The PDK used here is IHP SG13G2 with a modified .lib file: the timing, capacitance and power values were changed, while the .lef, .gds and wire RC files are unchanged. All results below are for the modified .lib, and differ from what the original PDK gives.

File: src/rtl/alu_board_sequencer.sv
// Board-level ALU test sequencer: debounced keys, operand/op capture around an
// external combinational ALU, and a browsable ring buffer of recent results.
module alu_board_sequencer #(
  parameter int DATA_W        = 32,
  parameter int IN_W          = 16,
  parameter int HIST_DEPTH    = 8,
  parameter int DEB_CYCLES    = 65536,
  parameter int SETTLE_CYCLES = 2
) (
  input  logic                            CLK,
  input  logic                            nRST,
  input  logic [2:0]                      key_n,
  input  logic [IN_W-1:0]                 sw_data,
  input  logic                            sw_sext,
  input  logic [3:0]                      sw_op,
  input  logic [DATA_W-1:0]               alu_out,
  input  logic [2:0]                      alu_flags,
  output logic [DATA_W-1:0]               alu_a,
  output logic [DATA_W-1:0]               alu_b,
  output logic [3:0]                      alu_op,
  output logic [DATA_W-1:0]               disp_data,
  output logic [2:0]                      disp_flags,
  output logic [$clog2(HIST_DEPTH+1)-1:0] hist_count,
  output logic [$clog2(HIST_DEPTH)-1:0]   view_idx,
  output logic                            busy
);

  localparam int CNT_W = $clog2(HIST_DEPTH+1);
  localparam int IDX_W = $clog2(HIST_DEPTH);
  localparam int DEB_W = $clog2(DEB_CYCLES+1);
  localparam int STL_W = $clog2(SETTLE_CYCLES+1);

  typedef enum logic [1:0] {IDLE, SETTLE, CAPTURE} state_t;

  state_t state, state_nx;

  logic [2:0]       sync1, sync2, acc, pulse;
  logic [DEB_W-1:0] deb_cnt [3];

  logic [STL_W-1:0]  settle_cnt;
  logic [IDX_W-1:0]  wr_ptr, rd_ptr, next_view;
  logic [CNT_W-1:0]  view_inc;
  logic [DATA_W-1:0] ext;
  logic [DATA_W+2:0] hist [HIST_DEPTH];

  logic ld_p, ex_p, br_p;
  assign ld_p = pulse[0];
  assign ex_p = pulse[1];
  assign br_p = pulse[2];

  // Per-key synchronizer and debouncer; a press emits one registered pulse
  always_ff @(posedge CLK) begin
    if (!nRST) begin
      sync1 <= '1;
      sync2 <= '1;
      acc   <= '1;
      pulse <= '0;
      for (int unsigned k = 0; k < 3; k++) deb_cnt[k] <= '0;
    end else begin
      sync1 <= key_n;
      sync2 <= sync1;
      for (int unsigned k = 0; k < 3; k++) begin
        pulse[k] <= 1'b0;
        if (sync2[k] != acc[k]) begin
          if (deb_cnt[k] == DEB_W'(DEB_CYCLES-1)) begin
            acc[k]     <= sync2[k];
            deb_cnt[k] <= '0;
            pulse[k]   <= ~sync2[k];
          end else begin
            deb_cnt[k] <= deb_cnt[k] + DEB_W'(1);
          end
        end else begin
          deb_cnt[k] <= '0;
        end
      end
    end
  end

  // Operand extension, display read pointer and browse wrap computation
  always_comb begin
    ext       = {{(DATA_W-IN_W){sw_sext & sw_data[IN_W-1]}}, sw_data};
    rd_ptr    = wr_ptr - IDX_W'(1) - view_idx;
    view_inc  = CNT_W'(view_idx) + CNT_W'(1);
    next_view = (view_inc >= hist_count) ? '0 : view_inc[IDX_W-1:0];
  end

  // Sequencer state register
  always_ff @(posedge CLK) begin
    if (!nRST) state <= IDLE;
    else       state <= state_nx;
  end

  // Sequencer next-state and busy decode
  always_comb begin
    state_nx = state;
    busy     = 1'b0;
    case (state)
      IDLE:    if (ex_p) state_nx = SETTLE;
      SETTLE: begin
        busy = 1'b1;
        if (settle_cnt == STL_W'(SETTLE_CYCLES-1)) state_nx = CAPTURE;
      end
      CAPTURE: begin
        busy     = 1'b1;
        state_nx = IDLE;
      end
      default: state_nx = IDLE;
    endcase
  end

  // Operand registers, settle timer, history ring buffer and display register
  always_ff @(posedge CLK) begin
    if (!nRST) begin
      alu_a      <= '0;
      alu_b      <= '0;
      alu_op     <= '0;
      settle_cnt <= '0;
      wr_ptr     <= '0;
      hist_count <= '0;
      view_idx   <= '0;
      disp_data  <= '0;
      disp_flags <= '0;
      for (int unsigned i = 0; i < HIST_DEPTH; i++) hist[i] <= '0;
    end else begin
      if (hist_count == '0) {disp_data, disp_flags} <= '0;
      else                  {disp_data, disp_flags} <= hist[rd_ptr];

      case (state)
        IDLE: begin
          settle_cnt <= '0;
          // exec beats load beats browse; losers are simply dropped
          if (ex_p) begin
            alu_a  <= ext;
            alu_op <= sw_op;
          end else if (ld_p) begin
            alu_b <= ext;
          end else if (br_p && hist_count != '0) begin
            view_idx <= next_view;
          end
        end
        SETTLE: settle_cnt <= settle_cnt + STL_W'(1);
        CAPTURE: begin
          hist[wr_ptr] <= {alu_out, alu_flags};
          wr_ptr       <= wr_ptr + IDX_W'(1);
          if (hist_count != CNT_W'(HIST_DEPTH)) hist_count <= hist_count + CNT_W'(1);
          view_idx     <= '0;
        end
        default: ;
      endcase
    end
  end

endmodule

File: config.mk
export PLATFORM = ihp-sg13g2
export DESIGN_NAME = alu_board_sequencer
export DESIGN_NICKNAME = d
export VERILOG_FILES = /design/src/rtl/alu_board_sequencer.sv
export SDC_FILE = /design/constraint.sdc
export NUM_CORES = 1
export LEC_CHECK = 0
export BUFFER_PORTS_ARGS = -buffer_cell sg13g2_buf_1
export CAP_MARGIN = 20
export CORE_MARGIN = 24
export CORE_UTILIZATION = 44
export CTS_CLUSTER_DIAMETER = 40
export CTS_CLUSTER_SIZE = 8
export DETAILED_ROUTE_END_ITERATION = 16
export GPL_TIMING_DRIVEN = 0
export HOLD_SLACK_MARGIN = 0.1
export LIB_FILES = /design/modified/sg13g2_stdcell_typ_1p20V_25C.lib
export PLACE_DENSITY = 0.73
export SYNTH_ARGS = -nofsm -noshare
export SYNTH_HDL_FRONTEND = slang
export SYNTH_SLANG_ARGS = --single-unit
File: constraint.sdc
create_clock -name CLK -period 1.8 [get_ports CLK]
set_input_delay 0.18 -clock CLK [delete_from_list [all_inputs] [get_ports CLK]]
set_output_delay 0.18 -clock CLK [all_outputs]
set_load 0.01 [all_outputs]
File: ihp-sg13g2_excerpts/config.mk
# Some lines of ihp-sg13g2/config.mk
# The design's config.mk overrides what is set with ?=.
export DONT_USE_CELLS += \
sg13g2_lgcp_1 \
sg13g2_sighold \
sg13g2_slgcp_1 \
sg13g2_dfrbp_2
export IO_PLACER_V ?= Metal2
export IO_PLACER_H ?= Metal3
export CORE_MARGIN ?= 17.5
export PLACE_DENSITY ?= 0.65
export MIN_ROUTING_LAYER    ?= Metal2
export MAX_ROUTING_LAYER    ?= Metal5
File: ihp-sg13g2_excerpts/tech.lef
# Some lines of ihp-sg13g2/lef/sg13g2_tech.lef
LAYER Metal1
  TYPE ROUTING ;
  DIRECTION HORIZONTAL ;
  PITCH 0.42 ;
  WIDTH 0.16 ;
END Metal1
LAYER Metal2
  TYPE ROUTING ;
  DIRECTION VERTICAL ;
  PITCH 0.48 ;
  WIDTH 0.20 ;
END Metal2
LAYER Metal3
  TYPE ROUTING ;
  DIRECTION HORIZONTAL ;
  PITCH 0.42 ;
  WIDTH 0.20 ;
END Metal3
LAYER Metal4
  TYPE ROUTING ;
  DIRECTION VERTICAL ;
  PITCH 0.48 ;
  WIDTH 0.20 ;
END Metal4
LAYER Metal5
  TYPE ROUTING ;
  DIRECTION HORIZONTAL ;
  PITCH 0.42 ;
  WIDTH 0.20 ;
END Metal5
# Some lines of ihp-sg13g2/lef/sg13g2_stdcell.lef
SITE CoreSite
  CLASS CORE ;
  SIZE 0.48 BY 3.78 ;
END CoreSite
File: ihp-sg13g2_excerpts/setRC.tcl
# Some lines of ihp-sg13g2/setRC.tcl
# Resistance in kohm and capacitance in pF, per um of wire. Final timing uses extracted values instead.
set_layer_rc -layer Metal2 -resistance 2.53519E-03 -capacitance 1.69121E-04
set_layer_rc -layer Metal3 -resistance 1.54329E-03 -capacitance 1.82832E-04
set_layer_rc -layer Metal4 -resistance 6.31424E-04 -capacitance 1.66454E-04
set_layer_rc -layer Metal5 -resistance 6.84051E-04 -capacitance 8.57431E-05
set_wire_rc -signal -resistance 2.07259E-03 -capacitance 1.73072E-04
set_wire_rc -clock -resistance 2.48603E-03 -capacitance 1.44812E-04
File: ihp-sg13g2_excerpts/modified/cells.lib
/* modified .lib: these are not the original PDK's values */
/* An excerpt, not the whole library; the values are the modified ones that the flow read. Cells:
   for some kinds of gate, the type with the most total area after synthesis of the first run. Some
   cells of the worst setup path after synthesis of the first run are included. Delay tables are
   given for some arcs of that path, cut to the rows and columns near its slews and loads. The other
   tables are samples, cut to their first index points. Other cells, attributes and tables are
   omitted. */
/* /design/modified/sg13g2_stdcell_typ_1p20V_25C.lib (modified) */
library (sg13g2_stdcell_typ_1p20V_25C) {
  delay_model : table_lookup;
  capacitive_load_unit (1,pf);
  leakage_power_unit : "1pW";
  time_unit : "1ns";
  voltage_unit : "1V";
  nom_voltage : 1.2;
  power_lut_template (POWER_7x7ds1) {
    variable_1 : input_transition_time;
    variable_2 : total_output_net_capacitance;
  }
  lu_table_template (TIMING_DELAY_7x7ds1) {
    variable_1 : input_net_transition;
    variable_2 : total_output_net_capacitance;
  }
  power_lut_template (passive_POWER_7x1ds1) {
    variable_1 : input_transition_time;
  }
  cell (sg13g2_a22oi_1) {
    area : 10.8486;
    cell_leakage_power : 204.132;
    pin (Y) {
      direction : "output";
      function : "!((A1*A2)+(B1*B2))";
      timing () {
        related_pin : "A1";
        timing_sense : negative_unate;
        timing_type : combinational;
        cell_rise (TIMING_DELAY_7x7ds1) {
          index_1 ("0.0186, 0.0966");
          index_2 ("0.001, 0.0234");
          values ( \
            "0.0605643, 0.207816", \
            "0.0918714, 0.245119" \
          );
        }
      }
    }
    pin (A1) {
      direction : "input";
      capacitance : 0.00254496;
    }
    pin (A2) {
      direction : "input";
      capacitance : 0.00253847;
    }
    pin (B1) {
      direction : "input";
      capacitance : 0.00249105;
    }
    pin (B2) {
      direction : "input";
      capacitance : 0.00247262;
    }
  }
  cell (sg13g2_and2_1) {
    area : 9.072;
    cell_leakage_power : 206.415;
    pin (X) {
      direction : "output";
      function : "(A*B)";
    }
    pin (A) {
      direction : "input";
      capacitance : 0.00213575;
    }
    pin (B) {
      direction : "input";
      capacitance : 0.00213034;
    }
  }
  cell (sg13g2_and3_2) {
    area : 12.7008;
    pin (X) {
      direction : "output";
      function : "(A*B*C)";
      timing () {
        related_pin : "C";
        timing_sense : positive_unate;
        timing_type : combinational;
        cell_rise (TIMING_DELAY_7x7ds1) {
          index_1 ("0.0186, 0.0966, 0.174");
          index_2 ("0.001, 0.0468");
          values ( \
            "0.153764, 0.263123", \
            "0.190691, 0.300391", \
            "0.218837, 0.330066" \
          );
        }
      }
    }
    pin (A) {
      direction : "input";
      capacitance : 0.00214575;
    }
    pin (B) {
      direction : "input";
      capacitance : 0.00212013;
    }
    pin (C) {
      direction : "input";
      capacitance : 0.00212339;
    }
  }
  cell (sg13g2_buf_1) {
    area : 7.2576;
    cell_leakage_power : 186.436;
    pin (X) {
      direction : "output";
      function : "A";
    }
    pin (A) {
      direction : "input";
      capacitance : 0.00174281;
    }
  }
  cell (sg13g2_buf_2) {
    area : 9.072;
    pin (X) {
      direction : "output";
      function : "A";
      timing () {
        related_pin : "A";
        timing_sense : positive_unate;
        timing_type : combinational;
        cell_rise (TIMING_DELAY_7x7ds1) {
          index_1 ("0.0186, 0.0966");
          index_2 ("0.001, 0.0468, 0.078");
          values ( \
            "0.0403692, 0.0908654, 0.122376", \
            "0.067326, 0.118601, 0.150077" \
          );
        }
      }
    }
    pin (A) {
      direction : "input";
      capacitance : 0.00201683;
    }
  }
  cell (sg13g2_dfrbpq_1) {
    area : 48.9888;
    cell_leakage_power : 622.83;
    pin (Q) {
      direction : "output";
      function : "IQ";
      timing () {
        related_pin : "CLK";
        timing_sense : non_unate;
        timing_type : rising_edge;
        cell_rise (TIMING_DELAY_7x7ds1) {
          index_1 ("0.0186, 0.0966");
          index_2 ("0.001, 0.0234, 0.039");
          values ( \
            "0.107855, 0.152874, 0.182762", \
            "0.133779, 0.179194, 0.209162" \
          );
        }
      }
    }
    pin (CLK) {
      direction : "input";
      capacitance : 0.0025758;
      internal_power () {
        rise_power (passive_POWER_7x1ds1) {
          index_1 ("0.0186, 0.0966");
          values ( \
            "0.012041, 0.0116199" \
          );
        }
      }
    }
    pin (D) {
      direction : "input";
      capacitance : 0.00132025;
    }
    pin (RESET_B) {
      direction : "input";
      capacitance : 0.00473059;
    }
    ff (IQ,IQN) {
      clear : "RESET_B'";
      clocked_on : "CLK";
      next_state : "D";
    }
  }
  cell (sg13g2_inv_1) {
    area : 5.4432;
    cell_leakage_power : 62.3732;
    pin (Y) {
      direction : "output";
      function : "!(A)";
      timing () {
        related_pin : "A";
        timing_sense : negative_unate;
        timing_type : combinational;
        cell_rise (TIMING_DELAY_7x7ds1) {
          index_1 ("0.0186, 0.0966");
          index_2 ("0.001, 0.0234");
          values ( \
            "0.0133671, 0.055183", \
            "0.0258917, 0.0827964" \
          );
        }
      }
    }
    pin (A) {
      direction : "input";
      capacitance : 0.00229396;
    }
  }
  cell (sg13g2_mux2_1) {
    area : 18.144;
    cell_leakage_power : 389.216;
    pin (X) {
      direction : "output";
      function : "(!S*A0)+(S*A1)";
      timing () {
        related_pin : "A0";
        timing_sense : positive_unate;
        timing_type : combinational;
        cell_rise (TIMING_DELAY_7x7ds1) {
          index_1 ("0.0186, 0.0966");
          index_2 ("0.001, 0.0234, 0.039");
          values ( \
            "0.068431, 0.1296, 0.168049", \
            "0.0991918, 0.160649, 0.199182" \
          );
        }
      }
      internal_power () {
        related_pin : "S";
        rise_power (POWER_7x7ds1) {
          index_1 ("0.0186, 0.0966");
          index_2 ("0.001, 0.0234, 0.039");
          values ( \
            "0.0118906, 0.0123892, 0.0124252", \
            "0.0117709, 0.0122442, 0.0123207" \
          );
        }
      }
    }
    pin (A0) {
      direction : "input";
      capacitance : 0.0025303;
    }
    pin (A1) {
      direction : "input";
      capacitance : 0.002625;
    }
    pin (S) {
      direction : "input";
      capacitance : 0.00459578;
    }
  }
  cell (sg13g2_nand2_1) {
    area : 7.2576;
    cell_leakage_power : 99.9321;
    pin (Y) {
      direction : "output";
      function : "!(A*B)";
      internal_power () {
        related_pin : "B";
        rise_power (POWER_7x7ds1) {
          index_1 ("0.0186, 0.0966");
          index_2 ("0.001, 0.0234");
          values ( \
            "0.00251278, 0.00270283", \
            "0.00231626, 0.00252747" \
          );
        }
      }
    }
    pin (A) {
      direction : "input";
      capacitance : 0.00268391;
    }
    pin (B) {
      direction : "input";
      capacitance : 0.00276965;
    }
  }
  cell (sg13g2_nand4_1) {
    area : 10.8864;
    pin (Y) {
      direction : "output";
      function : "!(A*B*C*D)";
      timing () {
        related_pin : "D";
        timing_sense : negative_unate;
        timing_type : combinational;
        cell_fall (TIMING_DELAY_7x7ds1) {
          index_1 ("0.0186, 0.0966, 0.174");
          index_2 ("0.001, 0.0234");
          values ( \
            "0.079638, 0.250454", \
            "0.104442, 0.278386", \
            "0.12144, 0.300899" \
          );
        }
      }
    }
    pin (A) {
      direction : "input";
      capacitance : 0.00267006;
    }
    pin (B) {
      direction : "input";
      capacitance : 0.00279962;
    }
    pin (C) {
      direction : "input";
      capacitance : 0.00281704;
    }
    pin (D) {
      direction : "input";
      capacitance : 0.00278939;
    }
  }
  cell (sg13g2_nor2_1) {
    area : 7.2576;
    cell_leakage_power : 154.238;
    pin (Y) {
      direction : "output";
      function : "!(A+B)";
    }
    pin (A) {
      direction : "input";
      capacitance : 0.00255417;
    }
    pin (B) {
      direction : "input";
      capacitance : 0.00245201;
    }
  }
  cell (sg13g2_nor2_2) {
    area : 10.8864;
    pin (Y) {
      direction : "output";
      function : "!(A+B)";
      timing () {
        related_pin : "A";
        timing_sense : negative_unate;
        timing_type : combinational;
        cell_fall (TIMING_DELAY_7x7ds1) {
          index_1 ("0.0186, 0.0966");
          index_2 ("0.001, 0.0234");
          values ( \
            "0.0170243, 0.0365882", \
            "0.0352007, 0.0662155" \
          );
        }
      }
    }
    pin (A) {
      direction : "input";
      capacitance : 0.00487479;
    }
    pin (B) {
      direction : "input";
      capacitance : 0.00470763;
    }
  }
  cell (sg13g2_o21ai_1) {
    area : 9.072;
    cell_leakage_power : 178.562;
    pin (Y) {
      direction : "output";
      function : "!((A1+A2)*B1)";
      timing () {
        related_pin : "A2";
        timing_sense : negative_unate;
        timing_type : combinational;
        cell_rise (TIMING_DELAY_7x7ds1) {
          index_1 ("0.0186, 0.0966, 0.174");
          index_2 ("0.001, 0.0234, 0.039");
          values ( \
            "0.0655019, 0.242328, 0.362584", \
            "0.0984451, 0.282231, 0.402882", \
            "0.121567, 0.32121, 0.442352" \
          );
        }
      }
    }
    pin (A1) {
      direction : "input";
      capacitance : 0.00286582;
    }
    pin (A2) {
      direction : "input";
      capacitance : 0.00283951;
    }
    pin (B1) {
      direction : "input";
      capacitance : 0.00272819;
    }
  }
  cell (sg13g2_or3_1) {
    area : 12.7008;
    cell_leakage_power : 146.308;
    pin (X) {
      direction : "output";
      function : "(A+B+C)";
      timing () {
        related_pin : "A";
        timing_sense : positive_unate;
        timing_type : combinational;
        cell_rise (TIMING_DELAY_7x7ds1) {
          index_1 ("0.0186, 0.0966");
          index_2 ("0.001, 0.0234");
          values ( \
            "0.0561641, 0.115011", \
            "0.0917345, 0.150925" \
          );
        }
      }
    }
    pin (A) {
      direction : "input";
      capacitance : 0.00230886;
    }
    pin (B) {
      direction : "input";
      capacitance : 0.00224959;
    }
    pin (C) {
      direction : "input";
      capacitance : 0.00213874;
    }
  }
  cell (sg13g2_tiehi) {
    area : 7.2576;
    cell_leakage_power : 73.1633;
    pin (L_HI) {
      direction : "output";
      function : "1";
    }
  }
  cell (sg13g2_xor2_1) {
    area : 14.5152;
    cell_leakage_power : 214.388;
    pin (X) {
      direction : "output";
      function : "(A^B)";
      timing () {
        related_pin : "A";
        timing_sense : non_unate;
        timing_type : combinational;
        cell_rise (TIMING_DELAY_7x7ds1) {
          index_1 ("0.0186, 0.0966, 0.174");
          index_2 ("0.001, 0.0234, 0.039");
          values ( \
            "0.0645988, 0.209734, 0.309136", \
            "0.0960736, 0.246144, 0.34587", \
            "0.115335, 0.276793, 0.377354" \
          );
        }
      }
    }
    pin (A) {
      direction : "input";
      capacitance : 0.00505584;
    }
    pin (B) {
      direction : "input";
      capacitance : 0.00451934;
    }
  }
}
The following results are with the modified .lib, not the original.
# The excerpt's cells in the synthesized netlist of the first run
[synth_cells_by_type]
columns = ["cell", "count", "total_area_um2"]
rows = [
  ["dfrbpq_1", 430, 21065.2],
  ["mux2_1", 194, 3519.9],
  ["nand2_1", 400, 2903.0],
  ["o21ai_1", 253, 2295.2],
  ["nor2_1", 267, 1937.8],
  ["buf_1", 157, 1139.4],
  ["buf_2", 89, 807.4],
  ["inv_1", 91, 495.3],
  ["xor2_1", 31, 450.0],
  ["a22oi_1", 37, 401.4],
  ["and2_1", 20, 181.4],
  ["nand4_1", 14, 152.4],
  ["nor2_2", 11, 119.8],
  ["or3_1", 3, 38.1],
  ["and3_2", 1, 12.7],
  ["tiehi", 1, 7.3],
  ["other types (17)", 294, 3276.8],
  ["total", 2293, 38803.2],
]

# Cell delays on the worst setup path before layout of the first run
# No wires, ideal clock.
[synth_launch]
path_kind = "flip-flop to flip-flop"
launch_clock_arrival_ns = 0.0000
[synth_path_arcs]
columns = ["cell", "pins", "edge_in_out", "in_slew_ns", "fanout", "load_pF", "arc_delay_ns"]
rows = [
  ["dfrbpq_1", "CLK->Q", "rise->rise", 0.0000, 1, 0.0134, 0.1264],
  ["buf_16", "A->X", "rise->rise", 0.0445, 4, 0.0121, 0.0509],
  ["and4_1", "A->X", "rise->rise", 0.0132, 1, 0.0020, 0.1422],
  ["buf_2", "A->X", "rise->rise", 0.0433, 3, 0.0080, 0.0566],
  ["and3_2", "C->X", "rise->rise", 0.0212, 2, 0.0058, 0.1664],
  ["nand4_1", "D->Y", "rise->fall", 0.0483, 1, 0.0027, 0.1024],
  ["buf_4", "A->X", "fall->fall", 0.0679, 5, 0.0127, 0.0679],
  ["o21ai_1", "A2->Y", "fall->rise", 0.0191, 2, 0.0091, 0.1299],
  ["buf_8", "A->X", "rise->rise", 0.1411, 10, 0.0484, 0.0914],
  ["nor2_2", "A->Y", "rise->fall", 0.0304, 1, 0.0013, 0.0201],
]
[synth_capture]
arrival_ns = 0.9542
required_ns = 1.7196
slack_ns = 0.7654

The following results are with the modified .lib, not the original.
==> summary.md, run 1 <==
| Metric | Value |
|---|---|
| Status | `complete, but fails checks` |
| Violated checks | `max-fanout violations` |
| Least-Margin Pin Slew | `0.242 ns` |
| Initial core utilization | `44.9%` |
| Root buffer cell | `buf_16` |
| #FFs+latches synth | `430` |
| HPWL Detailed | `70400 um` |
| Post-synthesis cell type count | `33` |
| Worst r2r src | `wr_ptr[0]` |
| RePlAce Congestion | `0.479` |
| PD cells | `526 nW/um^2` |
| Via/cell ratio | `5.68` |
| CTS tree | `done` |
| Arrival time at the worst endpoint | `1.73 ns` |
| TritonCTS Buffers | `108` |
| Drt drc | `0` |
| GRT overflow | `0` |
| Worst path most repeated cell | `buf_2` |
| Die width | `345 um` |
| Antenna Nets Post-Route | `0` |
| Synth-to-layout area growth | `29.8%` |
| RSZ-0062 raised after global routing | `no` |
| Setup Viol. Count Final | `0` |
| First-pass GRT wire length | `136000 um` |
| Leakage power | `3410 nW` |
| IO Port Bufs | `135` |
| Critical path launch point type | `flip-flop` |
| Ports | `172` |
| Commonest non-fill, non-tap cell in the layout | `buf_1` |
| Iter 0 DRT Violations | `1212` |
| Antenna diode instance count | `0` |
| Crit. Startpoint | `wr_ptr[0]` |
| Placement Rows | `77` |
| Slew HR | `90.4%` |
| Post-route setup TNS | `0 ns` |
| Most frequent cells in the layout | `441 x buf_1, 430 x dfrbpq_1, 430 x tiehi` |
| CP top delay family | `buffers and inverters` |
| Drt pass-1 iters | `5` |
| F_max | `606 MHz` |
| Proportion of layout cells with a drive suffix above 1 | `9.95%` |
| Final worst setup slack | `0.149 ns` |
| Ys flop type | `dfrbpq_1` |
| Maximum VDD drop | `0.0291 V` |
| CP max FO | `8` |
| Slew Viols, Final | `0` |
| Crit-path max cell delay | `0.19 ns` |
| DP Worst Slack | `-0.0269 ns` |
| Critical path buffers and inverters | `7` |
| Die height | `345 um` |
| Tmin final | `1.65 ns` |
| Fin crit share | `91.7%` |
| H-tree levels | `4` |
| Vias after detailed routing | `18200` |
| Worst EP required | `1.88 ns` |
| Routed WL | `91000 um` |
| Vias in the first global route | `18100` |
| Max-fanout violation count | `1` |
| Avg Inst Size Synth | `16.9 um^2` |
| Initial antenna violation count | `0` |
| Post-DR wirelength/cell | `28.4 um` |
| Fin nets | `3197` |
| CP Capture Type | `flip-flop` |
| Worst setup path class | `reg -> reg` |
| Mapped Area | `38800 um^2` |
| Later-pin clock latency in the skew report | `0.21 ns` |
| Synth warn | `1` |
| Final Hold Fails | `0` |
| Sequential area share after synthesis | `54.3%` |
| Total track usage | `9.86%` |
| R2R depth | `12` |
| Post-synthesis cell count | `2293` |
| Post-CTS setup buffers | `0` |
| R2R setup slack | `0.15 ns` |
| Clock Sinks | `430` |
| CP max stage cell | `nor4_1` |
| Largest net degree at the start of global routing | `17` |
| Hold Crit Class | `in -> reg` |
| Critical path destination | `disp_data[30]` |
| Max-cap violations | `0` |
| Critical path depth in cells | `12` |
| Die area | `119000 um^2` |
| Well Taps | `0` |
| Clk pin slew, worst setup/hold paths | `0.01 ns` |
| Clock Skew | `0.00606 ns` |
| Core area | `86300 um^2` |
| Clock Tree Buf Depth | `3` |
| Critical path cell sequence | `buf_2 > buf_1 > nand2b_2 > a21oi_1 > xnor2_1 > buf_2 > buf_4 > buf_2 > buf_8 > buf_1 > mux2_1 > nor4_1` |
| FF-to-FF End | `disp_data[30]` |
## worst reg2reg max path, stage delays in order (launching register included)
cell      delay (ns)
dfrbpq_1        0.11
buf_2           0.05
buf_1           0.10
nand2b_2        0.09
a21oi_1         0.11
xnor2_1         0.12
buf_2           0.10
buf_4           0.08
buf_2           0.14
buf_8           0.08
buf_1           0.18
mux2_1          0.19
nor4_1          0.19
## registers in the layout, indices dropped and copies added, names as in the netlist
signal,flops
pulse,3
state,2
acc,3
alu_b,17
sync2,3
hist_count,4
settle_cnt,2
deb_cnt,51
view_idx,3
alu_a,17
sync1,3
alu_op,4
hist,280
disp_data,32
wr_ptr,3
disp_flags,3
## kinds of logic (layout without fill, tap and decap cells)
| kind of cell | count (synthesis) | count (layout) | synth area share [%] |
|---|---|---|---|
| XOR/XNOR | 56 | 56 | 2.09 |
| multiplexers | 194 | 194 | 9.07 |
| buffers and inverters | 364 | 848 | 7.66 |
| AND/OR/NAND/NOR | 925 | 925 | 19.1 |
| AO/OA/AOI/OAI | 323 | 323 | 7.72 |
| other | 1 | 430 | 0.0187 |
| flip-flops | 430 | 430 | 54.3 |
## synth_stat cells (3+ instances only)
| cell | number | share of area [%] |
|---|---|---|
| mux2_1 | 194 | 9.1 |
| buf_8 | 12 | 0.73 |
| a21oi_1 | 33 | 0.77 |
| buf_2 | 89 | 2.1 |
| nor4_1 | 40 | 1.1 |
| or3_1 | 3 | 0.098 |
| xor2_1 | 31 | 1.2 |
| buf_4 | 14 | 0.52 |
| and4_1 | 5 | 0.19 |
| inv_1 | 91 | 1.3 |
| o21ai_1 | 253 | 5.9 |
| a22oi_1 | 37 | 1.0 |
| nor4_2 | 3 | 0.17 |
| and2_1 | 20 | 0.47 |
| nand2b_1 | 37 | 0.87 |
| nand4_1 | 14 | 0.39 |
| or2_1 | 4 | 0.094 |
| nor2b_1 | 5 | 0.12 |
| nand3_1 | 91 | 2.1 |
| and3_1 | 6 | 0.20 |
| nand2_1 | 400 | 7.5 |
| xnor2_1 | 25 | 0.94 |
| dfrbpq_1 | 430 | 54 |
| nor2_2 | 11 | 0.31 |
| buf_1 | 157 | 2.9 |
| nor3_1 | 13 | 0.30 |
| nor2_1 | 267 | 5.0 |
## routing by layer
metal | wire length (um) | vias to the layer above | track usage, % | share of wire [%]
Metal1 | - | 9167 | - | -
Metal5 | 120 | - | 0 | 0.13
Metal4 | 4030 | 14 | 0.372 | 4.4
Metal2 | 48700 | 8444 | 25.0 | 53
Metal3 | 38200 | 572 | 15.1 | 42
## what timing repair did
item	CTS	global route
endpoints found under the hold margin	18	1
hold buffers	18	1
resized for setup	3	2
endpoints found under the setup margin	4	2
## worst min-delay path by stage
stage                         from             end  slack (ns)  depth (start not counted)
global placement    deb_cnt[0][16]  deb_cnt[0][16]        0.17                          2
CTS                    sw_data[11]       alu_a[11]        0.10                          3
detailed placement  deb_cnt[2][16]  deb_cnt[2][16]        0.18                          2
floorplan           deb_cnt[0][16]  deb_cnt[0][16]        0.17                          2
global route           sw_data[11]       alu_a[11]        0.11                          3
finish                    key_n[2]        sync1[2]        0.13                          2
## where the power goes
part | total, mW | switching, mW | internal (mW)
combinational | 0.378 | 0.302 | 0.0756
sequential | 14.1 | 0.00169 | 14.1
clock | 12.0 | 3.44 | 8.53
## area by class of cell
cell class	count	area [um^2]
fill	4423	36000
sequential	430	21100
multi-input combinational	1498	14800
clock buffer	142	5670
tie	430	3120
buffer	273	2480
timing repair buffer	304	2380
inverter	91	495
clock inverter	38	352
## metrics by stage
step	hold WS, ns	power [mW]	cells	area (um^2)	util (%)
2_1_floorplan	0.166	14.4	2722	41900	-
3_3_place_gp	0.172	14.5	2857	42900	49.7
3_5_place_dp	0.180	14.5	3007	44000	50.9
4_1_cts	0.101	26.5	3205	50300	58.3
5_1_grt	0.111	27.0	3206	50400	58.3
6_report	0.132	26.5	3206	50400	58.3
No activity file was read; power rests on OpenSTA's default activity.
==> run 2, diff against run 1 <==
--- a/config.mk
+++ b/config.mk
@@ -15,7 +15,7 @@
 export GPL_TIMING_DRIVEN = 0
 export HOLD_SLACK_MARGIN = 0.1
 export LIB_FILES = /design/modified/sg13g2_stdcell_typ_1p20V_25C.lib
-export PLACE_DENSITY = 0.73
 export SYNTH_ARGS = -nofsm -noshare
 export SYNTH_HDL_FRONTEND = slang
 export SYNTH_SLANG_ARGS = --single-unit
+export TNS_END_PERCENT = 50
The following results are with the modified .lib, not the original.
==> summary.md, run 2 (synthesis gave the netlist of run 1 again) <==
| Metric | Value |
|---|---|
| TritonCTS Buffers | `111 (+2.8%)` |
| F_max | `604 MHz (-0.36%)` |
| Metal4 wire length | `2460 um (-39%)` |
| Storage element area | `21100 um^2 (unchanged)` |
| PD cells | `524 nW/um^2 (-0.33%)` |
| Largest net degree at the start of global routing | `17 (unchanged)` |
| FILL cells | `4541 (+2.7%)` |
| Worst EP required | `1.88 ns (about the same)` |
| Clk pin slew, worst setup/hold paths | `0.02 ns (about the same)` |
| Proportion of layout cells with a drive suffix above 1 | `10.1% (+0.20 points)` |
| Most flops, register | `hist` |
| Status | `complete, but fails checks` |
| Crit-path max cell delay | `0.19 ns (about the same)` |
| Max-fanout violation count | `1 (unchanged)` |
| Slew HR | `90.2% (-0.20 points)` |
| Drt drc | `0 (unchanged)` |
| GRT overflow | `0 (unchanged)` |
| Die height | `345 um (unchanged)` |
| CP max FO | `8 (unchanged)` |
| HPWL Detailed | `69500 um (-1.2%)` |
| Clock Sinks | `430 (unchanged)` |
| Fin nets | `3202 (+0.16%)` |
| CP max stage cell | `mux2_1` |
| RePlAce Congestion | `0.463 (-3.5%)` |
| Drt pass-1 iters | `5 (unchanged)` |
| Vias after detailed routing | `17700 (-3.0%)` |
| Max-cap violations | `0 (unchanged)` |
| Tmin final | `1.66 ns (+0.00595 ns)` |
| Final Hold Fails | `0 (unchanged)` |
| Least-Margin Pin Slew | `0.247 ns (+0.00494 ns)` |
| RSZ-0062 raised after global routing | `no` |
| Most frequent cells in the layout | `439 x buf_1, 430 x dfrbpq_1, 430 x tiehi` |
| Via/cell ratio | `5.49 (-3.2%)` |
| Fin crit share | `92.0% (+0.33 points)` |
| Worst path most repeated cell | `buf_2` |
| Well Taps | `0 (unchanged)` |
| Max reg flops | `280 (unchanged)` |
| Leakage power | `3380 nW (-0.92%)` |
| Clock Tree Buf Depth | `3 (unchanged)` |
| Total track usage | `9.73% (-0.13 points)` |
| Post-route setup TNS | `0 ns (unchanged)` |
| Root buffer cell | `buf_16` |
| Slew Viols, Final | `0 (unchanged)` |
| Initial antenna violation count | `1 (+1)` |
| Final worst setup slack | `0.143 ns (-0.00595 ns)` |
| Ports | `172 (unchanged)` |
| Synth-to-layout area growth | `29.9% (about the same)` |
| Clock Skew | `0.00977 ns (+0.00371 ns)` |
| Antenna diode instance count | `0 (unchanged)` |
| DP Worst Slack | `-0.0738 ns (-0.0469 ns)` |
| Antenna Nets Post-Route | `0 (unchanged)` |
| Fin area | `50400 um^2 (about the same)` |
| Maximum VDD drop | `0.0281 V (-3.2%)` |
| CTS tree | `done` |
| Iter 0 DRT Violations | `888 (-27%)` |
| Total chip power | `26.4 mW (-0.26%)` |
| Later-pin clock latency in the skew report | `0.22 ns (about the same)` |
| Vias in the first global route | `17900 (-0.73%)` |
| IO Port Bufs | `135 (unchanged)` |
| H-tree levels | `4 (unchanged)` |
| Largest regs | `hist: 280 flops, deb_cnt: 51 flops, disp_data: 32 flops` |
| CP Capture Type | `flip-flop` |
| First-pass GRT wire length | `133000 um (-2.6%)` |
| Setup Viol. Count Final | `0 (unchanged)` |
| Initial core utilization | `44.9% (unchanged)` |
| Hold Crit Class | `in -> reg` |
| Multi-input logic area | `14800 um^2 (+0.15%)` |
| Placement Rows | `77 (unchanged)` |
| Metal2 Routed Length | `47200 um (-3.0%)` |
| Critical path cell sequence | `buf_2 > buf_1 > nand2b_2 > a21oi_1 > xnor2_1 > buf_2 > buf_4 > buf_2 > buf_8 > buf_1 > mux2_1 > nor4_1` |
| Routed wl Metal3 | `39100 um (+2.3%)` |
| Routed WL | `89100 um (-2.1%)` |
| Commonest non-fill, non-tap cell in the layout | `buf_1` |
| Violated checks | `max-fanout violations` |
| Core area | `86300 um^2 (unchanged)` |
| Die area | `119000 um^2 (unchanged)` |
| Arrival time at the worst endpoint | `1.74 ns (about the same)` |
| Post-CTS setup buffers | `0 (unchanged)` |
| Die width | `345 um (unchanged)` |
| Placed cell area | `44000 um^2 (about the same)` |
| Worst setup path class | `reg -> reg` |
| Critical path launch point type | `flip-flop` |
| Post-DR wirelength/cell | `27.7 um (-2.3%)` |
-- run 2: cell count changes in the layout (fill, tap and decap cells not counted), sizes merged --
cell,before,now
inv,129,134
dlygate4sd3,19,23
buf,700,698
-- run 2: cell type report --
cell class | count | area share [%]
plain buffers | 273 | 4.92
clock buffers | 142 | 11.1
clock inverters | 43 | 0.814
inverters | 91 | 0.983
multi-input cells | 1498 | 29.4
flip-flops and latches | 430 | 41.8
tie cells | 430 | 6.19
repair buffers | 306 | 4.82
-- run 2: report_power, final --
group          switching, mW  total [mW]  internal [mW]
sequential           0.00198        14.1           14.1
combinational          0.297       0.377         0.0794
clock                   3.49        11.9           8.41
-- run 2: final timing paths --
| check | start | endpoint | slack, ns | cells after the start |
|---|---|---|---|---|
| setup / recovery | wr_ptr[0] | disp_data[29] | 0.14 | 12 |
| hold / removal | sw_sext | alu_b[16] | 0.16 | 5 |
| setup reg to reg | wr_ptr[0] | disp_data[29] | 0.14 | 12 |
| hold reg to reg | deb_cnt[0][16] | deb_cnt[0][16] | 0.18 | 2 |
-- run 2: routing by layer --
layer	share of wire [%]	global-route usage, %
Metal5	0.40	0.0951
Metal4	2.8	0.0500
Metal3	44	15.8
Metal2	53	23.8
-- run 2: critical path, delay by kind of cell (launching register included) --
kind / cells / cell delay (ns)
DFF: 1 / 0.11
AOI/OAI and AO/OA: 1 / 0.11
muxes: 1 / 0.19
and+or+nand+nor: 2 / 0.27
buffers and inverters: 7 / 0.73
xor gates and xnor gates: 1 / 0.12
-- run 2: timing repair --
item,in CTS,in global routing
hold endpoints to repair,23,0
resized for setup,3,4
setup endpoints to repair,3,22
hold buffers,23,0
-- run 2: metrics by stage --
| step | util [%] | cells | hold slack [ns] |
|---|---|---|---|
| 5_1_grt | 58.4 | 3213 | 0.119 |
| 2_1_floorplan | - | 2722 | 0.166 |
| 3_3_place_gp | 49.7 | 2857 | 0.174 |
| 6_report | 58.4 | 3213 | 0.158 |
| 4_1_cts | 58.3 | 3213 | 0.111 |
| 3_5_place_dp | 50.9 | 3005 | 0.181 |
==> run 3, diff against run 2 <==
--- a/config.mk
+++ b/config.mk
@@ -8,7 +8,7 @@
 export BUFFER_PORTS_ARGS = -buffer_cell sg13g2_buf_1
 export CAP_MARGIN = 20
 export CORE_MARGIN = 24
-export CORE_UTILIZATION = 44
+export CORE_UTILIZATION = 45
 export CTS_CLUSTER_DIAMETER = 40
 export CTS_CLUSTER_SIZE = 8
 export DETAILED_ROUTE_END_ITERATION = 16
The following results are with the modified .lib, not the original.
==> summary.md, run 3 (synthesis gave the netlist of run 1 again) <==
| Metric | Value |
|---|---|
| Clock Tree Buf Depth | `3 (unchanged)` |
| RSZ-0062 raised after global routing | `no` |
| Most flops, register | `hist` |
| First-pass GRT wire length | `133000 um (+0.65%)` |
| Final Hold Fails | `0 (unchanged)` |
| Placed cell area | `44000 um^2 (unchanged)` |
| Leakage power | `3280 nW (-3.1%)` |
| HPWL Detailed | `68800 um (-0.96%)` |
| Final Hold Slack | `0.166 ns (+0.00756 ns)` |
| Total track usage | `9.91% (+0.18 points)` |
| Drt pass-1 iters | `4 (-1)` |
| Post-CTS setup buffers | `0 (unchanged)` |
| FF-to-FF End | `disp_data[13]` |
| Drt drc | `0 (unchanged)` |
| IO Port Bufs | `135 (unchanged)` |
| CP max FO | `8 (unchanged)` |
| Post-DR wirelength/cell | `27.6 um (-0.28%)` |
| Largest net degree at the start of global routing | `17 (unchanged)` |
| Arrival time at the worst endpoint | `1.76 ns (+0.02 ns)` |
| Die height | `342 um (-0.96%)` |
| H-tree levels | `4 (unchanged)` |
| Root buffer cell | `buf_16` |
| Proportion of layout cells with a drive suffix above 1 | `10.7% (+0.52 points)` |
| F_max | `595 MHz (-1.5%)` |
| Most frequent cells in the layout | `438 x buf_1, 430 x dfrbpq_1, 430 x tiehi` |
| Max reg flops | `280 (unchanged)` |
| Die area | `117000 um^2 (-1.9%)` |
| Commonest non-fill, non-tap cell in the layout | `buf_1` |
| Via/cell ratio | `5.49 (about the same)` |
| TritonCTS Buffers | `116 (+4.5%)` |
| Status | `complete, but fails checks` |
| Fin area | `51300 um^2 (+1.8%)` |
| RePlAce Congestion | `0.487 (+5.3%)` |
| Worst r2r src | `wr_ptr[1]` |
| Antenna diode instance count | `0 (unchanged)` |
| Vias after detailed routing | `17800 (+0.56%)` |
| Synth-to-layout area growth | `32.3%` |
| FILL cells | `4356 (-4.1%)` |
| Initial antenna violation count | `0 (-1)` |
| PD cells | `546 nW/um^2 (+4.2%)` |
| Slew Viols, Final | `0 (unchanged)` |
| Critical path launch point type | `flip-flop` |
| Antenna Nets Post-Route | `0 (unchanged)` |
| Critical path destination | `disp_data[13]` |
| Crit. Startpoint | `wr_ptr[1]` |
| Violated checks | `max-fanout violations` |
| GRT overflow | `0 (unchanged)` |
| Tmin final | `1.68 ns (+0.0248 ns)` |
| Setup Viol. Count Final | `0 (unchanged)` |
| CP Capture Type | `flip-flop` |
| Die width | `342 um (-0.96%)` |
| Well Taps | `0 (unchanged)` |
| Max-fanout violation count | `1 (unchanged)` |
| Max-cap violations | `0 (unchanged)` |
| Ports | `172 (unchanged)` |
| Placement Rows | `77 (unchanged)` |
| Vias in the first global route | `18100 (+0.92%)` |
| R2R setup slack | `0.12 ns (-0.02 ns)` |
| Finished Core Util | `60.1% (+1.7 points)` |
| Later-pin clock latency in the skew report | `0.22 ns (about the same)` |
| Clock Sinks | `430 (unchanged)` |
| CTS tree | `done` |
| Fin crit share | `93.4% (+1.4 points)` |
| Slew HR | `90.0% (-0.20 points)` |
| Fin nets | `3208 (+0.19%)` |
| Hold Crit Class | `in -> reg` |
| R2R depth | `13 (+1)` |
| Core area | `85400 um^2 (-1.1%)` |
| Maximum VDD drop | `0.0361 V (+28%)` |
| Worst setup path class | `reg -> reg` |
| Least-Margin Pin Slew | `0.252 ns (+0.00494 ns)` |
| Clk pin slew, worst setup/hold paths | `0.02 ns (about the same)` |
| Worst EP required | `1.88 ns (about the same)` |
| Hold Crit Start | `alu_out[9]` |
| Initial core utilization | `45.5% (+0.51 points)` |
| Routed WL | `89400 um (+0.37%)` |
| Clock Skew | `0.0127 ns (+0.00292 ns)` |
| Iter 0 DRT Violations | `988 (+11%)` |
| Largest regs | `hist: 280 flops, deb_cnt: 51 flops, disp_data: 32 flops` |
run 3: through the flow:
step                      TNS [ns]  worst slack (ns)  total power [mW]  std cells
after floorplan                  0             0.765              14.4       2722
after global placement           0             0.412              14.5       2857
after detailed placement   -0.0159           -0.0159              14.5       3005
after CTS                        0            0.0349              28.1       3234
after global routing             0            0.0212              28.6       3234
final                            0             0.119              28.0       3234
run 3: layout make-up:
cell class	instances	area, um^2	area share, %
tie	430	3120	6.08
clock buffer	154	6430	12.5
clock inverter	51	479	0.933
inverter	91	495	0.965
multi-input combinational	1498	14800	28.8
sequential	430	21100	41.0
buffer	273	2480	4.83
timing repair buffer	307	2450	4.77
run 3: timing repair:
action / CTS / global route
gates resized for setup: 3 / 3
setup endpoints to repair: 3 / 20
endpoints found under the hold margin: 24 / 0
hold buffers: 24 / 0
pin swaps: 0 / 0
run 3: critical path, cell delays in order, from the launching register on:
cell	delay, ns
dfrbpq_1	0.11
buf_1	0.07
buf_2	0.07
buf_1	0.10
nor2b_1	0.04
a21oi_1	0.09
xnor2_1	0.12
buf_2	0.10
buf_4	0.09
buf_2	0.12
buf_4	0.10
buf_1	0.16
mux2_1	0.18
nor4_1	0.20
run 3: report_power, final:
part | total (mW) | switching [mW] | internal (mW)
clock network | 13.5 | 3.76 | 9.76
logic | 0.385 | 0.304 | 0.0804
registers | 14.1 | 0.00205 | 14.1
run 3: worst min-delay path by stage:
| stage | endpoint | slack (ns) | cells after the start |
|---|---|---|---|
| 2_1_floorplan | deb_cnt[0][16] | 0.17 | 2 |
| 3_3_place_gp | deb_cnt[0][16] | 0.17 | 2 |
| 3_5_place_dp | deb_cnt[0][16] | 0.18 | 2 |
| 4_1_cts | hist[0][3] | 0.12 | 3 |
| 5_1_grt | hist[0][23] | 0.12 | 3 |
| 6_report | hist[4][12] | 0.17 | 3 |
run 3: per-layer routing:
metal / track usage [%] / vias up / wire length (um)
Metal5: 0 / - / 41
Metal4: 0.102 / 8 / 2370
Metal3: 16.1 / 384 / 39000
Metal2: 24.3 / 8157 / 48000
Metal1: - / 9204 / -
